### src/rtl/zero_encode.sv
// zero_encode: CAVLC total_zeros / run_before codeword generator.
// Emits one codeword per valid/ready handshake toward the packer.
module zero_encode #(
  parameter int MAX_COEFF = 16
) (
  input  logic        Clk,
  input  logic        Reset,
  input  logic        Start,
  input  logic [4:0]  TotalCoeff,
  input  logic [3:0]  TotalZeroes,
  input  logic [63:0] RunBefore,
  output logic [10:0] CodeBits,
  output logic [3:0]  CodeLen,
  output logic        CodeValid,
  input  logic        CodeReady,
  output logic        Busy,
  output logic        Done,
  output logic        Err
);

  localparam logic [4:0] MAXC = 5'(MAX_COEFF);

  typedef enum logic [1:0] {
    IDLE,
    TOTAL_ZERO,
    ZERO_RUN,
    DONE
  } state_t;

  state_t state, state_nxt;

  logic [4:0]  tc;
  logic [3:0]  tz;
  logic [63:0] runs;
  logic [3:0]  zl;
  logic [3:0]  idx;
  logic        err;

  logic [3:0]  run;
  logic [3:0]  r;
  logic        clamp;
  logic        tz_bad;
  logic        hs;
  logic        last_run;
  logic [2:0]  ctx;
  logic [14:0] tz_cw;
  logic [14:0] rb_cw;

  // {len, bits} for total_zeros, 4x4 tables indexed by TotalCoeff
  function automatic logic [14:0] tz_code(
    input logic [4:0] c_tc,
    input logic [3:0] c_tz
  );
    logic [14:0] c;
    c = {4'd1, 11'd0};
    case (c_tc)
      5'd1: case (c_tz)
        4'd0:  c = {4'd1, 11'b1};
        4'd1:  c = {4'd3, 11'b011};
        4'd2:  c = {4'd3, 11'b010};
        4'd3:  c = {4'd4, 11'b0011};
        4'd4:  c = {4'd4, 11'b0010};
        4'd5:  c = {4'd5, 11'b00011};
        4'd6:  c = {4'd5, 11'b00010};
        4'd7:  c = {4'd6, 11'b000011};
        4'd8:  c = {4'd6, 11'b000010};
        4'd9:  c = {4'd7, 11'b0000011};
        4'd10: c = {4'd7, 11'b0000010};
        4'd11: c = {4'd8, 11'b00000011};
        4'd12: c = {4'd8, 11'b00000010};
        4'd13: c = {4'd9, 11'b000000011};
        4'd14: c = {4'd9, 11'b000000010};
        default: c = {4'd9, 11'b000000001};
      endcase
      5'd2: case (c_tz)
        4'd0:  c = {4'd3, 11'b111};
        4'd1:  c = {4'd3, 11'b110};
        4'd2:  c = {4'd3, 11'b101};
        4'd3:  c = {4'd3, 11'b100};
        4'd4:  c = {4'd3, 11'b011};
        4'd5:  c = {4'd4, 11'b0101};
        4'd6:  c = {4'd4, 11'b0100};
        4'd7:  c = {4'd4, 11'b0011};
        4'd8:  c = {4'd4, 11'b0010};
        4'd9:  c = {4'd5, 11'b00011};
        4'd10: c = {4'd5, 11'b00010};
        4'd11: c = {4'd6, 11'b000011};
        4'd12: c = {4'd6, 11'b000010};
        4'd13: c = {4'd6, 11'b000001};
        4'd14: c = {4'd6, 11'b000000};
        default: ;
      endcase
      5'd3: case (c_tz)
        4'd0:  c = {4'd4, 11'b0101};
        4'd1:  c = {4'd3, 11'b111};
        4'd2:  c = {4'd3, 11'b110};
        4'd3:  c = {4'd3, 11'b101};
        4'd4:  c = {4'd4, 11'b0100};
        4'd5:  c = {4'd4, 11'b0011};
        4'd6:  c = {4'd3, 11'b100};
        4'd7:  c = {4'd3, 11'b011};
        4'd8:  c = {4'd4, 11'b0010};
        4'd9:  c = {4'd5, 11'b00011};
        4'd10: c = {4'd5, 11'b00010};
        4'd11: c = {4'd6, 11'b000001};
        4'd12: c = {4'd5, 11'b00001};
        4'd13: c = {4'd6, 11'b000000};
        default: ;
      endcase
      5'd4: case (c_tz)
        4'd0:  c = {4'd5, 11'b00011};
        4'd1:  c = {4'd3, 11'b111};
        4'd2:  c = {4'd4, 11'b0101};
        4'd3:  c = {4'd4, 11'b0100};
        4'd4:  c = {4'd3, 11'b110};
        4'd5:  c = {4'd3, 11'b101};
        4'd6:  c = {4'd3, 11'b100};
        4'd7:  c = {4'd4, 11'b0011};
        4'd8:  c = {4'd3, 11'b011};
        4'd9:  c = {4'd4, 11'b0010};
        4'd10: c = {4'd5, 11'b00010};
        4'd11: c = {4'd5, 11'b00001};
        4'd12: c = {4'd5, 11'b00000};
        default: ;
      endcase
      5'd5: case (c_tz)
        4'd0:  c = {4'd4, 11'b0101};
        4'd1:  c = {4'd4, 11'b0100};
        4'd2:  c = {4'd4, 11'b0011};
        4'd3:  c = {4'd3, 11'b111};
        4'd4:  c = {4'd3, 11'b110};
        4'd5:  c = {4'd3, 11'b101};
        4'd6:  c = {4'd3, 11'b100};
        4'd7:  c = {4'd3, 11'b011};
        4'd8:  c = {4'd4, 11'b0010};
        4'd9:  c = {4'd5, 11'b00001};
        4'd10: c = {4'd4, 11'b0001};
        4'd11: c = {4'd5, 11'b00000};
        default: ;
      endcase
      5'd6: case (c_tz)
        4'd0:  c = {4'd6, 11'b000001};
        4'd1:  c = {4'd5, 11'b00001};
        4'd2:  c = {4'd3, 11'b111};
        4'd3:  c = {4'd3, 11'b110};
        4'd4:  c = {4'd3, 11'b101};
        4'd5:  c = {4'd3, 11'b100};
        4'd6:  c = {4'd3, 11'b011};
        4'd7:  c = {4'd3, 11'b010};
        4'd8:  c = {4'd4, 11'b0001};
        4'd9:  c = {4'd3, 11'b001};
        4'd10: c = {4'd6, 11'b000000};
        default: ;
      endcase
      5'd7: case (c_tz)
        4'd0:  c = {4'd6, 11'b000001};
        4'd1:  c = {4'd5, 11'b00001};
        4'd2:  c = {4'd3, 11'b101};
        4'd3:  c = {4'd3, 11'b100};
        4'd4:  c = {4'd3, 11'b011};
        4'd5:  c = {4'd2, 11'b11};
        4'd6:  c = {4'd3, 11'b010};
        4'd7:  c = {4'd4, 11'b0001};
        4'd8:  c = {4'd3, 11'b001};
        4'd9:  c = {4'd6, 11'b000000};
        default: ;
      endcase
      5'd8: case (c_tz)
        4'd0:  c = {4'd6, 11'b000001};
        4'd1:  c = {4'd4, 11'b0001};
        4'd2:  c = {4'd5, 11'b00001};
        4'd3:  c = {4'd3, 11'b011};
        4'd4:  c = {4'd2, 11'b11};
        4'd5:  c = {4'd2, 11'b10};
        4'd6:  c = {4'd3, 11'b010};
        4'd7:  c = {4'd3, 11'b001};
        4'd8:  c = {4'd6, 11'b000000};
        default: ;
      endcase
      5'd9: case (c_tz)
        4'd0:  c = {4'd6, 11'b000001};
        4'd1:  c = {4'd6, 11'b000000};
        4'd2:  c = {4'd4, 11'b0001};
        4'd3:  c = {4'd2, 11'b11};
        4'd4:  c = {4'd2, 11'b10};
        4'd5:  c = {4'd3, 11'b001};
        4'd6:  c = {4'd2, 11'b01};
        4'd7:  c = {4'd5, 11'b00001};
        default: ;
      endcase
      5'd10: case (c_tz)
        4'd0:  c = {4'd5, 11'b00001};
        4'd1:  c = {4'd5, 11'b00000};
        4'd2:  c = {4'd3, 11'b001};
        4'd3:  c = {4'd2, 11'b11};
        4'd4:  c = {4'd2, 11'b10};
        4'd5:  c = {4'd2, 11'b01};
        4'd6:  c = {4'd4, 11'b0001};
        default: ;
      endcase
      5'd11: case (c_tz)
        4'd0:  c = {4'd4, 11'b0000};
        4'd1:  c = {4'd4, 11'b0001};
        4'd2:  c = {4'd3, 11'b001};
        4'd3:  c = {4'd3, 11'b010};
        4'd4:  c = {4'd1, 11'b1};
        4'd5:  c = {4'd3, 11'b011};
        default: ;
      endcase
      5'd12: case (c_tz)
        4'd0:  c = {4'd4, 11'b0000};
        4'd1:  c = {4'd4, 11'b0001};
        4'd2:  c = {4'd2, 11'b01};
        4'd3:  c = {4'd1, 11'b1};
        4'd4:  c = {4'd3, 11'b001};
        default: ;
      endcase
      5'd13: case (c_tz)
        4'd0:  c = {4'd3, 11'b000};
        4'd1:  c = {4'd3, 11'b001};
        4'd2:  c = {4'd1, 11'b1};
        4'd3:  c = {4'd2, 11'b01};
        default: ;
      endcase
      5'd14: case (c_tz)
        4'd0:  c = {4'd2, 11'b00};
        4'd1:  c = {4'd2, 11'b01};
        4'd2:  c = {4'd1, 11'b1};
        default: ;
      endcase
      5'd15: case (c_tz)
        4'd0:  c = {4'd1, 11'b0};
        4'd1:  c = {4'd1, 11'b1};
        default: ;
      endcase
      default: ;
    endcase
    return c;
  endfunction

  // {len, bits} for run_before; context 7 stands for ZeroesLeft > 6
  function automatic logic [14:0] rb_code(
    input logic [2:0] c_ctx,
    input logic [3:0] c_r
  );
    logic [14:0] c;
    c = {4'd1, 11'd0};
    if (c_ctx == 3'd7) begin
      if (c_r < 4'd7)
        c = {4'd3, 8'd0, 3'd7 - c_r[2:0]};
      else
        c = {c_r - 4'd3, 11'd1};
    end else begin
      case ({c_ctx, c_r[2:0]})
        6'o10: c = {4'd1, 11'b1};
        6'o11: c = {4'd1, 11'b0};
        6'o20: c = {4'd1, 11'b1};
        6'o21: c = {4'd2, 11'b01};
        6'o22: c = {4'd2, 11'b00};
        6'o30: c = {4'd2, 11'b11};
        6'o31: c = {4'd2, 11'b10};
        6'o32: c = {4'd2, 11'b01};
        6'o33: c = {4'd2, 11'b00};
        6'o40: c = {4'd2, 11'b11};
        6'o41: c = {4'd2, 11'b10};
        6'o42: c = {4'd2, 11'b01};
        6'o43: c = {4'd3, 11'b001};
        6'o44: c = {4'd3, 11'b000};
        6'o50: c = {4'd2, 11'b11};
        6'o51: c = {4'd2, 11'b10};
        6'o52: c = {4'd3, 11'b011};
        6'o53: c = {4'd3, 11'b010};
        6'o54: c = {4'd3, 11'b001};
        6'o55: c = {4'd3, 11'b000};
        6'o60: c = {4'd2, 11'b11};
        6'o61: c = {4'd3, 11'b000};
        6'o62: c = {4'd3, 11'b001};
        6'o63: c = {4'd3, 11'b011};
        6'o64: c = {4'd3, 11'b010};
        6'o65: c = {4'd3, 11'b101};
        6'o66: c = {4'd3, 11'b100};
        default: ;
      endcase
    end
    return c;
  endfunction

  assign run   = runs[{idx, 2'b00} +: 4];
  assign clamp = run > zl;
  assign r     = clamp ? zl : run;
  assign ctx   = (zl > 4'd6) ? 3'd7 : zl[2:0];

  assign tz_bad   = ({2'b00, tz} + {1'b0, tc}) > 6'(MAX_COEFF);
  assign tz_cw    = tz_bad ? {4'd1, 11'd0} : tz_code(tc, tz);
  assign rb_cw    = rb_code(ctx, r);
  assign last_run = ({1'b0, idx} + 5'd1) == (tc - 5'd1);

  always_ff @(posedge Clk) begin
    if (Reset) begin
      state <= IDLE;
      tc    <= '0;
      tz    <= '0;
      runs  <= '0;
      zl    <= '0;
      idx   <= '0;
      err   <= 1'b0;
    end else begin
      state <= state_nxt;
      case (state)
        IDLE: if (Start) begin
          tc   <= TotalCoeff;
          tz   <= TotalZeroes;
          runs <= RunBefore;
          err  <= 1'b0;
        end
        TOTAL_ZERO: if (hs) begin
          zl  <= tz;
          idx <= '0;
          err <= tz_bad;
        end
        ZERO_RUN: if (hs) begin
          zl  <= zl - r;
          idx <= idx + 4'd1;
          err <= err | clamp;
        end
        default: ;
      endcase
    end
  end

  always_comb begin
    state_nxt = state;
    CodeValid = 1'b0;
    CodeBits  = '0;
    CodeLen   = '0;
    Busy      = 1'b1;
    Done      = 1'b0;
    Err       = 1'b0;
    hs        = 1'b0;
    case (state)
      IDLE: begin
        Busy = 1'b0;
        if (Start)
          state_nxt = (TotalCoeff == 5'd0 || TotalCoeff == MAXC)
                    ? DONE : TOTAL_ZERO;
      end
      TOTAL_ZERO: begin
        CodeValid           = 1'b1;
        {CodeLen, CodeBits} = tz_cw;
        hs                  = CodeReady;
        if (CodeReady)
          state_nxt = (tz == 4'd0 || tc == 5'd1) ? DONE : ZERO_RUN;
      end
      ZERO_RUN: begin
        CodeValid           = 1'b1;
        {CodeLen, CodeBits} = rb_cw;
        hs                  = CodeReady;
        if (CodeReady)
          state_nxt = (zl == r || last_run) ? DONE : ZERO_RUN;
      end
      DONE: begin
        Done      = 1'b1;
        Err       = err;
        state_nxt = IDLE;
      end
      default: state_nxt = IDLE;
    endcase
  end

endmodule

### config.mk
export PLATFORM = asap7
export DESIGN_NAME = zero_encode
export DESIGN_NICKNAME = d
export VERILOG_FILES = /design/src/rtl/zero_encode.sv
export SDC_FILE = /design/constraint.sdc
export NUM_CORES = 1
export LEC_CHECK = 0
export BUFFER_PORTS_ARGS = -buffer_cell BUFx2_ASAP7_75t_R
export CAP_MARGIN = 15
export CORE_UTILIZATION = 53
export CORNER = TC
export DETAILED_ROUTE_END_ITERATION = 10
export GPL_TIMING_DRIVEN = 0
export PLACE_DENSITY = 0.87
export REMOVE_ABC_BUFFERS = 1
export SLEW_MARGIN = 40
export SYNTH_ARGS = -nofsm -noshare
export SYNTH_HDL_FRONTEND = slang
export SYNTH_SLANG_ARGS = --single-unit
### constraint.sdc
# times in ps, capacitances in fF
create_clock -name Clk -period 465 [get_ports Clk]
set_input_delay 23.25 -clock Clk [delete_from_list [all_inputs] [get_ports Clk]]
set_output_delay 23.25 -clock Clk [all_outputs]
set_load 5 [all_outputs]
==> results of run 1 <==
## per-layer routing
| layer | vias to the layer above | GRT usage (%) | share of wire (%) |
|---|---|---|---|
| M2 | 5086 | 26.3 | 30 |
| M6 | 0 | 0 | 0.36 |
| M5 | 12 | 4.14 | 4.1 |
| M4 | 134 | 3.30 | 14 |
| M1 | 3621 | - | - |
| M3 | 1059 | 25.7 | 51 |
| M7 | - | 0 | 0 |
## path summary, 6_finish.rpt
| check | endpoint | slack (ps) | cells past startpoint |
|---|---|---|---|
| worst max-delay path | CodeLen[1] | -194 | 16 |
| worst min-delay path | tz[3] | 5 | 3 |
| worst max register to register | state[0] | -20 | 14 |
| worst min register to register | err | 71 | 2 |
## cell usage after synthesis (all sizes together) (2+ instances only)
cell	count	share of area [%]
OAI22	2	0.28
NOR3	3	0.46
AO32	32	3.6
OA211	97	11
AO221	11	1.5
NAND2	132	11
FA	2	0.39
AO211	8	1.8
AND3	29	2.4
OA21	34	3.3
AOI211	6	1.0
AND5	4	0.45
OR5	5	0.56
OR2	14	1.2
INV	47	2.0
AOI21	5	0.56
NOR2	22	1.8
AO22	13	1.6
BUF	87	6.4
OAI21	8	0.89
OR4	16	1.6
OA22	9	1.3
OR3	17	1.4
DFFHQN	90	25
AO21	77	6.4
MAJ	5	0.63
AND2	76	6.4
AND4	12	1.2
XOR2	3	0.46
AOI22	2	0.28
AO33	5	0.70
XNOR2	12	1.8
## critical path: stages (launching register included)
cell and delay, ps:
DFFHQNx3 84, BUFx6f 30, BUFx3 22, AND2x2 21, AO211x2 23, OA211x2 40
OR4x1 48, NAND2x1 19, OA211x2 44, BUFx3 25, AOI211x1 9, OA211x2 38
AO21x1 23, OR5x1 53, AO221x1 34, AO22x2 28, BUFx6f 20
## logic make-up (layout without fill, tap and decap cells)
logic type | count (synthesis) | in the layout | share of synthesized area, %
compound gates | 312 | 312 | 34.6
xor+xnor | 15 | 15 | 2.30
fa+ha+maj | 7 | 7 | 1.02
buf+inv | 134 | 334 | 8.40
flops | 90 | 90 | 25.1
other cells | 1 | 8 | 0.0419
simple gates | 330 | 330 | 28.5
## registers in the layout, indices dropped and copies added (netlist names), named ones only
signal,count
runs,64
tc,5
idx,4
tz,4
zl,4
state,2
err,1
## repair_timing
action                                  in CTS  in global routing
hold buffers                               125                 21
gates resized for setup                     34                  5
setup buffers                               24                  4
endpoints found under the hold margin       76                 21
endpoints found under the setup margin      13                 10
pin swaps                                   22                 11
## layout make-up
type                            instances  area share [%]
Tap cell                              102            2.35
Inverter                               47            1.73
Sequential cell                        90            20.9
Multi-Input combinational cell        664            55.2
Clock buffer                           10           0.818
Timing Repair Buffer                  271            18.1
Tie cell                                8           0.276
Clock inverter                          6           0.634
## cells in the final DEF, fill, tap and decap left out, drive strengths merged
master,Yosys,layout
AO32,32,32
OA21,34,34
AO221,11,11
AND4,12,12
AO21,77,77
AOI22,2,2
BUF,87,281
NAND2,132,132
OA211,97,97
OR2,14,14
NOR2,22,22
AO222,1,1
AND3,29,29
NOR3,3,3
MAJ,5,5
AND2,76,76
OAI21,8,8
INV,47,52
AOI221,1,1
XOR2,3,3
AOI211,6,6
AND5,4,4
DFFHQN,90,90
OR5,5,5
XNOR2,12,12
AO33,5,5
TIELO,1,8
AO211,8,8
OA33,1,1
OR4,16,16
OR3,17,17
OAI22,2,2
FA,2,2
OA22,9,9
AOI21,5,5
AO22,13,13
CKINVDC,0,1
## power by group through the flow
stage | Clock [mW] | Sequential (mW) | Combinational [mW]
final | 0.136 | 0.323 | 0.448
after global routing | 0.143 | 0.324 | 0.462
after CTS | 0.135 | 0.322 | 0.427
after detailed placement | 0 | 0.335 | 0.379
after global placement | 0 | 0.334 | 0.378
after floorplan | 0 | 0.327 | 0.328
## metrics by stage
stage / TNS, ps / cell area (um^2)
global route: -1334 / 127
finish: -1250 / 127
floorplan: -3500 / 98.1
detailed placement: -1723 / 110
global placement: -7072 / 107
CTS: -1058 / 124
==> reports/results.tsv, run 1 <==
metric	value	unit
slew margin rel.	54.7	%
CTS tree	done	
FF+latch area	26.4	um^2
final WL	2.80	mm
Ys Warns	1	
final antenna-violating net count	0	
die outline width	16.0	um
drt via density	8.27	
asr flop ratio synth	0	%
Power, Total	0.907	mW
row count	51	
Hold WS	4.95	ps
Clock transition at path regs	32	ps
largest net degree at the start of global routing	42	
static leakage	119	nW
endpoints failing hold	0	
M4 wire length	389	um
P_sw	0.347	mW
# IOs	96	
routed length on M2	851	um
Max Slew Vio Count	0	
I/O Buffers	87	
failing checks	setup timing	
fraction of layout cells with a size suffix above 1	52.0	%
Yosys reg bits	90	
CTS Buffer Depth	2	
Layout Area Growth over Synthesis	21.2	%
Net Sw Frac	38.2	%
DRT iter0 DRCs	369	
RSZ-0062 raised after global routing	true	
fmax	1.52	GHz
clk_skew	5.97	ps
clock share of power	15.0	%
Synth Flop Type	DFFHQNx1	
Cell Pwr Density	7170	nW/um^2
fin util	65.7	%
routed wl M3	1.44	mm
HP Class	in2reg	
ant diodes	0	
Max-Cap Viols	0	
setup violators final	10	
first-pass detailed-route iteration total	4	
DRC Markers	0	
detailed placement HPWL	1.62	mm
Post-Layout Cell Count	1198	
number of global-route vias before repair	8762	
Post-Place Cells	1008	
Cell Int Power	0.560	mW
Root Driver	BUFx4	
CP Launch Type	flip-flop	
Die Y	16.0	um
crit path DAT	636	ps
Worst-Margin Slew	145	ps
cells after synthesis	889	
Reg power frac	35.6	%
CORE AREA	193	um^2
gr ovfl total	0	
Max VDD drop	2.18	mV
post-route setup slack	-194	ps
Die Area	257	um^2
Comb pwr share	49.4	%
DP Worst Slack	-236	ps
first-pass GRT wire length	4.21	mm
fillcell total	791	
WL/cell	2.34	um
Syn Area/Cell	0.117	um^2
fin crit period	659	ps
Netlist cell types	41	
gpl congestion	0.625	
Worst Setup End Kind	primary output	
WS Path Type	reg2out	
Final nets	1170	
Initial Util	54.2	%
H-tree levels	3	
worst skew pair latency	70	ps
crit-path max FO	8	
CTS Buf Count	9	
clk sinks	90	
Tot GR Track Use	12.3	%
WP data required	442	ps
CP Launch Point	idx[1]	
Multi-input gate area	69.9	um^2
register area share after synthesis	25.1	%
status	finished, violations left	
Reg-to-Reg Start	idx[1]	
Mapped Area	104	um^2
HP Start	TotalZeroes[3]	
post-route clock period utilization	142	%
routed vias	9912	
No activity file was read; power rests on OpenSTA's default activity.
==> run 2: changes to the inputs <==
PLACE_DENSITY = 0.75   (was 0.87)
clock period = 670 ps   (was 465 ps; I/O delays follow)
==> run 2 against run 1 <==
Against the previous run:
- the flow now finishes without violations
- sequential power is 30% lower
- final cell count fell by 6.2%
- clock power is 12% lower
- register-to-register slack better by 170 ps
- flip-flop and latch count did not move
- highest routed layer is now M5
- setup slack better by 210 ps
- via count fell by 8.8%
- routed wire length decreased by 14%
==> reports/results.tsv, run 2 (synthesized netlist as in run 1, its figures left out) <==
metric	value	unit	change
status	completed		
first-pass detailed-route iteration total	6		+2
crit path DAT	622	ps	-14 ps
Max VDD drop	1.75	mV	-20%
Levels on crit path	15		-1
Largest Register	runs		
DRC Markers	0		unchanged
Cell Chain, Critical Path	BUFx6f, BUFx3, AND2x2, AO21x1, OA22x2, AND4x1, OR3x1, OA211x2, OR4x1, OA211x2, AO32x1, OR5x1, AO221x1, AO22x2, BUFx3		
Max Slew Vio Count	0		unchanged
gr ovfl total	0		unchanged
largest net degree at the start of global routing	42		unchanged
routed vias	9040		-8.8%
worst reg2reg path depth	11		-3
slowest stage delay, CP	85	ps	about the same
Largest regs	runs x64, tc x5		
gpl congestion	0.620		-0.83%
crit-path max FO	7		-1
Worst-Margin Slew	180	ps	+35.5 ps
Placement Cell Area	110	um^2	about the same
setup violators final	0		-10
Max-Cap Viols	0		unchanged
Layout Area Growth over Synthesis	15.7	%	
max reg flops	64		unchanged
worst skew pair latency	68	ps	-2 ps
detailed placement HPWL	1.63	mm	+0.48%
row count	51		unchanged
commonest non-fill, non-tap cell in the layout	BUFx2		
final antenna-violating net count	0		unchanged
most frequent cells in the layout	BUFx2, NAND2x1, OA211x2		
R2R Setup Slk	145	ps	+165 ps
die outline width	16.0	um	unchanged
drt via density	8.04		-2.8%
slew margin rel.	43.6	%	-11 points
CTS tree	done		
Multi-input gate area	69.5	um^2	-0.54%
HP Class	in2reg		
I/O Buffers	87		unchanged
WL/cell	2.14	um	-8.4%
final WL	2.41	mm	-14%
CP delay by family, top	compound AO/OA/AOI/OAI gates		
fillcell total	1009		+28%
WP data required	637	ps	+195 ps
CP Launch Type	flip-flop		
first-pass GRT wire length	3.83	mm	-9.0%
fin crit period	655	ps	
WS Path Type	reg2out		
Initial Util	54.2	%	unchanged
# IOs	96		unchanged
Finished Cell Area	121	um^2	-4.5%
Worst Setup End Kind	primary output		
CORE AREA	193	um^2	unchanged
clk sinks	90		unchanged
endpoints failing hold	0		unchanged
number of global-route vias before repair	8071		-7.9%
Final nets	1096		-6.3%
Die Area	257	um^2	unchanged
Die Y	16.0	um	unchanged
Reg-to-Reg Start	tz[2]		
fmax	1.53	GHz	
H-tree levels	3		unchanged
ant diodes	0		unchanged
Tot GR Track Use	11.1	%	-1.2 points
static leakage	114	nW	-4.3%
CTS Buf Count	9		unchanged
Root Driver	BUFx4		
worst r2r dst	err		
Critical Path Sink	CodeLen[1]		
Cell Pwr Density	5220	nW/um^2	-27%
fraction of layout cells with a size suffix above 1	48.4	%	-3.6 points
Worst path slowest cell	DFFHQNx3		
Buf/Inv on CP	3		-1
Post-Place Cells	1008		unchanged
RSZ-0062 raised after global routing	false		
CTS Buffer Depth	2		unchanged
DRT iter0 DRCs	314		-15%
Post-Layout Cell Count	1124		-6.2%
HP Start	TotalZeroes[0]		
FF+latch area	26.4	um^2	-0.22%
clk_skew	4.70	ps	-1.27 ps
CP Launch Point	idx[1]		
post-route clock period utilization	97.8	%	
Clock transition at path regs	30	ps	-2 ps
## run 2: changes by cell type in the layout (fill, tap and decap cells not counted), moves of 3 or more
cell      previous run  this run
AO22x2               1         4
AO22x1              12         9
AND2x4               4         0
BUFx6f              14         5
BUFx2              226       161
BUFx12f              4         8
DFFHQNx3             5         2
BUFx12               3         0
AND2x2              72        76
## run 2: layout make-up
cell class | instances | share of cell area, %
inverter | 47 | 1.85
tie | 8 | 0.290
sequential | 90 | 21.8
clock buffer | 13 | 1.64
clock inverter | 3 | 0.241
multi-input combinational | 664 | 57.6
tap | 102 | 2.46
timing repair buffer | 197 | 14.1
## run 2: power by group
part | total (mW) | internal (mW) | switching [mW]
clock | 0.119 | 0.0606 | 0.0584
combinational | 0.287 | 0.152 | 0.136
sequential | 0.225 | 0.193 | 0.0318
total | 0.631 | 0.405 | 0.226
## run 2: worst min-delay path by stage
| stage | end | slack, ps | depth (start not counted) |
|---|---|---|---|
| 2_1_floorplan | state[1] | 28 | 1 |
| 3_3_place_gp | state[1] | 53 | 2 |
| 3_5_place_dp | state[1] | 56 | 2 |
| 4_1_cts | tz[2] | 0.7 | 2 |
| 5_1_grt | tz[0] | 0.6 | 2 |
| 6_report | tz[0] | 3 | 2 |
## run 2: stage by stage
step / worst slack, ps / utilization (%) / TNS (ps) / total power [mW] / hold slack [ps]
after floorplan: -16.3 / - / -26.5 / 0.455 / 28.2
after global placement: -113 / 55.8 / -433 / 0.496 / 52.8
after detailed placement: -43.3 / 57.1 / -96.1 / 0.496 / 55.7
after CTS: 1.48 / 61.8 / 0 / 0.622 / 0.659
after global routing: 0.750 / 62.7 / 0 / 0.650 / 0.629
final: 14.7 / 62.7 / 0 / 0.631 / 3.26
## run 2: repair_timing
item	in CTS	in global routing
cloned	1	1
pin swaps	3	6
hold buffers	72	2
setup endpoints to repair	7	3
resized for setup	7	14
endpoints found under the hold margin	72	2
setup buffers	13	11
## run 2: layer usage
metal | up-vias | track usage (%) | wire (um)
M6 | 0 | 0 | 0
M3 | 707 | 22.5 | 1180
M5 | 0 | 3.23 | 84
M7 | - | 0 | 0
M1 | 3474 | - | -
M4 | 90 | 2.54 | 285
M2 | 4769 | 25.5 | 863
## run 2: worst register-to-register path, stage delays in order, from the launching register on
cell      delay, ps
DFFHQNx2        121
INVx1            90
FAx1             47
INVx1            21
FAx1             49
OA211x2          46
MAJx2            29
OR3x1            32
OA21x2           20
AO21x1           21
AO221x1          28
INVx1             9
==> run 3: changes to the inputs <==
ABC_AREA = 1   (was default)
MAX_ROUTING_LAYER = M5   (was default)
==> run 3 against run 2 <==
Against the previous run:
- total power up 38%
- sequential power up 5%
- fmax down 0.75%
- critical path type unchanged
==> reports/results.tsv, run 3 <==
metric	value	unit	change
status	completed		
Cell Pwr Density	6410	nW/um^2	+23%
worst skew pair latency	68	ps	about the same
Worst Setup End Kind	primary output		
largest net degree at the start of global routing	39		-7.1%
final WL	2.57	mm	+6.8%
Clock transition at path regs	30	ps	about the same
die outline width	16.4	um	+2.6%
fmax	1.51	GHz	-0.75%
crit path DAT	627	ps	+5 ps
asr flop ratio synth	0	%	unchanged
CTS Buffer Depth	2		unchanged
top cell type's share of synthesized area	23.7	%	-1.4 points
worst r2r dst	zl[2]		
gr ovfl total	0		unchanged
Yosys reg bits	90		unchanged
Final nets	1285		+17%
Die Y	16.4	um	+2.6%
Post-Place Cells	1125		+12%
Max-Cap Viols	0		unchanged
clk sinks	90		unchanged
WL/cell	1.95	um	-8.9%
cells after synthesis	972		+9.3%
gpl congestion	0.783		+26%
CTS Buf Count	9		unchanged
Reg-to-Reg Start	idx[0]		
Syn Area/Cell	0.114	um^2	-3.1%
first-pass GRT wire length	3.94	mm	+2.8%
static leakage	129	nW	+13%
row count	53		+3.9%
HP Class	in2reg		
Power, Total	0.871	mW	+38%
most frequent cells in the layout	BUFx2, OA21x2, INVx1		
Netlist cell types	43		+4.9%
Max VDD drop	2.41	mV	+38%
commonest non-fill, non-tap cell in the layout	BUFx2		
Largest Register	runs		
commonest cells in the synthesized netlist	OA21x2, INVx1, DFFHQNx1		
DRT iter0 DRCs	221		-30%
first-pass detailed-route iteration total	4		-2
drt via density	7.14		-11%
endpoints failing hold	0		unchanged
fin crit period	660	ps	+4.92 ps
DP Worst Slack	-49.3	ps	-6.02 ps
Mapped Area	111	um^2	+5.9%
fillcell total	1054		+4.5%
Layout Area Growth over Synthesis	22.7	%	
number of global-route vias before repair	8405		+4.1%
# IOs	96		unchanged
CP Launch Type	flip-flop		
max reg flops	64		unchanged
Post-Layout Cell Count	1317		+17%
H-tree levels	3		unchanged
Worst-Margin Slew	177	ps	-3.59 ps
DRC Markers	0		unchanged
most common cell in the netlist	OA21x2		
Ys Warns	1		unchanged
I/O Buffers	87		unchanged
CP Launch Point	idx[0]		
crit-path max FO	8		+1
Synth Flop Type	DFFHQNx1		
WS Path Type	reg2out		
register area share after synthesis	23.7	%	-1.4 points
Initial Util	53.6	%	-0.60 points
worst reg2reg path depth	18		+7
Largest regs	runs x64, tc x5		
clk_skew	4.92	ps	+0.221 ps
ant diodes	0		unchanged
Tot GR Track Use	14.5	%	+3.4 points
Hold WS	2.18	ps	-1.08 ps
detailed placement HPWL	1.81	mm	+11%
Root Driver	BUFx4		
Multi-input gate area	73.7	um^2	+6.0%
R2R Setup Slk	194	ps	+49 ps
setup violators final	0		unchanged
Die Area	271	um^2	+5.2%
fraction of layout cells with a size suffix above 1	42.4	%	-6.1 points
top cell type by total area after synthesis	DFFHQNx1		
post-route clock period utilization	98.5	%	+0.73 points
routed vias	9400		+4.0%
WP data required	637	ps	about the same
Critical Path Sink	CodeLen[0]		
ranking of synthesized cells by area	DFFHQNx1, OA21x2, AOI21x1		
RSZ-0062 raised after global routing	true		
final antenna-violating net count	0		unchanged
slew margin rel.	44.7	%	+1.1 points
fin util	65.8	%	+3.1 points
CTS tree	done		
CORE AREA	206	um^2	+7.1%
post-route setup slack	9.77	ps	-4.92 ps
FF+latch area	26.3	um^2	-0.22%
Max Slew Vio Count	0		unchanged
run 3: layout make-up:
cell class	instances	share of cell area, %
sequential	90	19.4
clock buffer	11	1.15
multi-input combinational	692	54.3
tie	8	0.258
timing repair buffer	273	17.0
clock inverter	5	0.891
tap	106	2.28
inverter	131	4.67
timing repair inverter	1	0.0859
run 3: cell families (layout without fill, tap and decap cells):
kind of cell | after synthesis | after routing | synth area share [%]
xor gates and xnor gates | 13 | 13 | 1.88
DFF | 90 | 90 | 23.7
adders and majority gates | 2 | 2 | 0.369
and+or+nand+nor | 294 | 294 | 26.1
AOI/OAI and AO/OA | 383 | 383 | 37.7
buffers and inverters | 189 | 421 | 10.2
other | 1 | 8 | 0.0395
run 3: timing repair:
| item | 4_1_cts | 5_1_grt |
|---|---|---|
| gates cloned | 0 | 1 |
| resized for setup | 18 | 21 |
| pin swaps | 22 | 61 |
| hold buffers | 80 | 34 |
| endpoints found under the hold margin | 70 | 34 |
| setup buffers | 24 | 37 |
| setup endpoints to repair | 7 | 4 |
run 3: layer usage:
layer / global-route usage (%) / wire length, um
M7: - / 0
M6: - / 0
M5: 2.00 / 70
M4: 2.19 / 266
M3: 22.8 / 1300
M2: 27.1 / 938
run 3: power by group:
group          leakage, nW  internal (mW)  switching (mW)
registers             20.6          0.208          0.0282
clock network         2.84         0.0510          0.0644
logic                  105          0.232           0.287
total                  129          0.491           0.379
run 3: critical path, cell delays in order, from the launching register on:
cell      delay [ps]
DFFHQNx3          82
BUFx16f           32
BUFx12f           24
NOR2x2            10
OAI21x1           11
AOI21x1           20
NOR2x1            17
NAND2x1           30
NAND3x1           22
NAND2x1           21
NOR2x1            19
AOI21x1           17
BUFx6f            26
BUFx3             21
NOR3x1            17
OAI21x1           38
NOR3x1            30
NOR3x1            20
NAND3x1           21
NOR2x1            17
OAI21x1           14
NAND2x2           15
BUFx6f            20
run 3: worst min-delay path by stage:
stage,slack (ps),cells after the start,startpoint,to
after floorplan,28,1,Reset,idx[1]
after global placement,61,2,RunBefore[16],runs[16]
after detailed placement,61,2,RunBefore[26],runs[26]
after CTS,0.01,3,RunBefore[30],runs[30]
after global routing,-0.9,3,RunBefore[49],runs[49]
final,2,3,RunBefore[49],runs[49]
run 3: stage by stage:
stage                     instance area [um^2]  TNS (ps)
after floorplan                            106      -750
after global placement                     115    -11720
after detailed placement                   117      -171
after CTS                                  129         0
after global routing                       136     -42.6
final                                      136         0
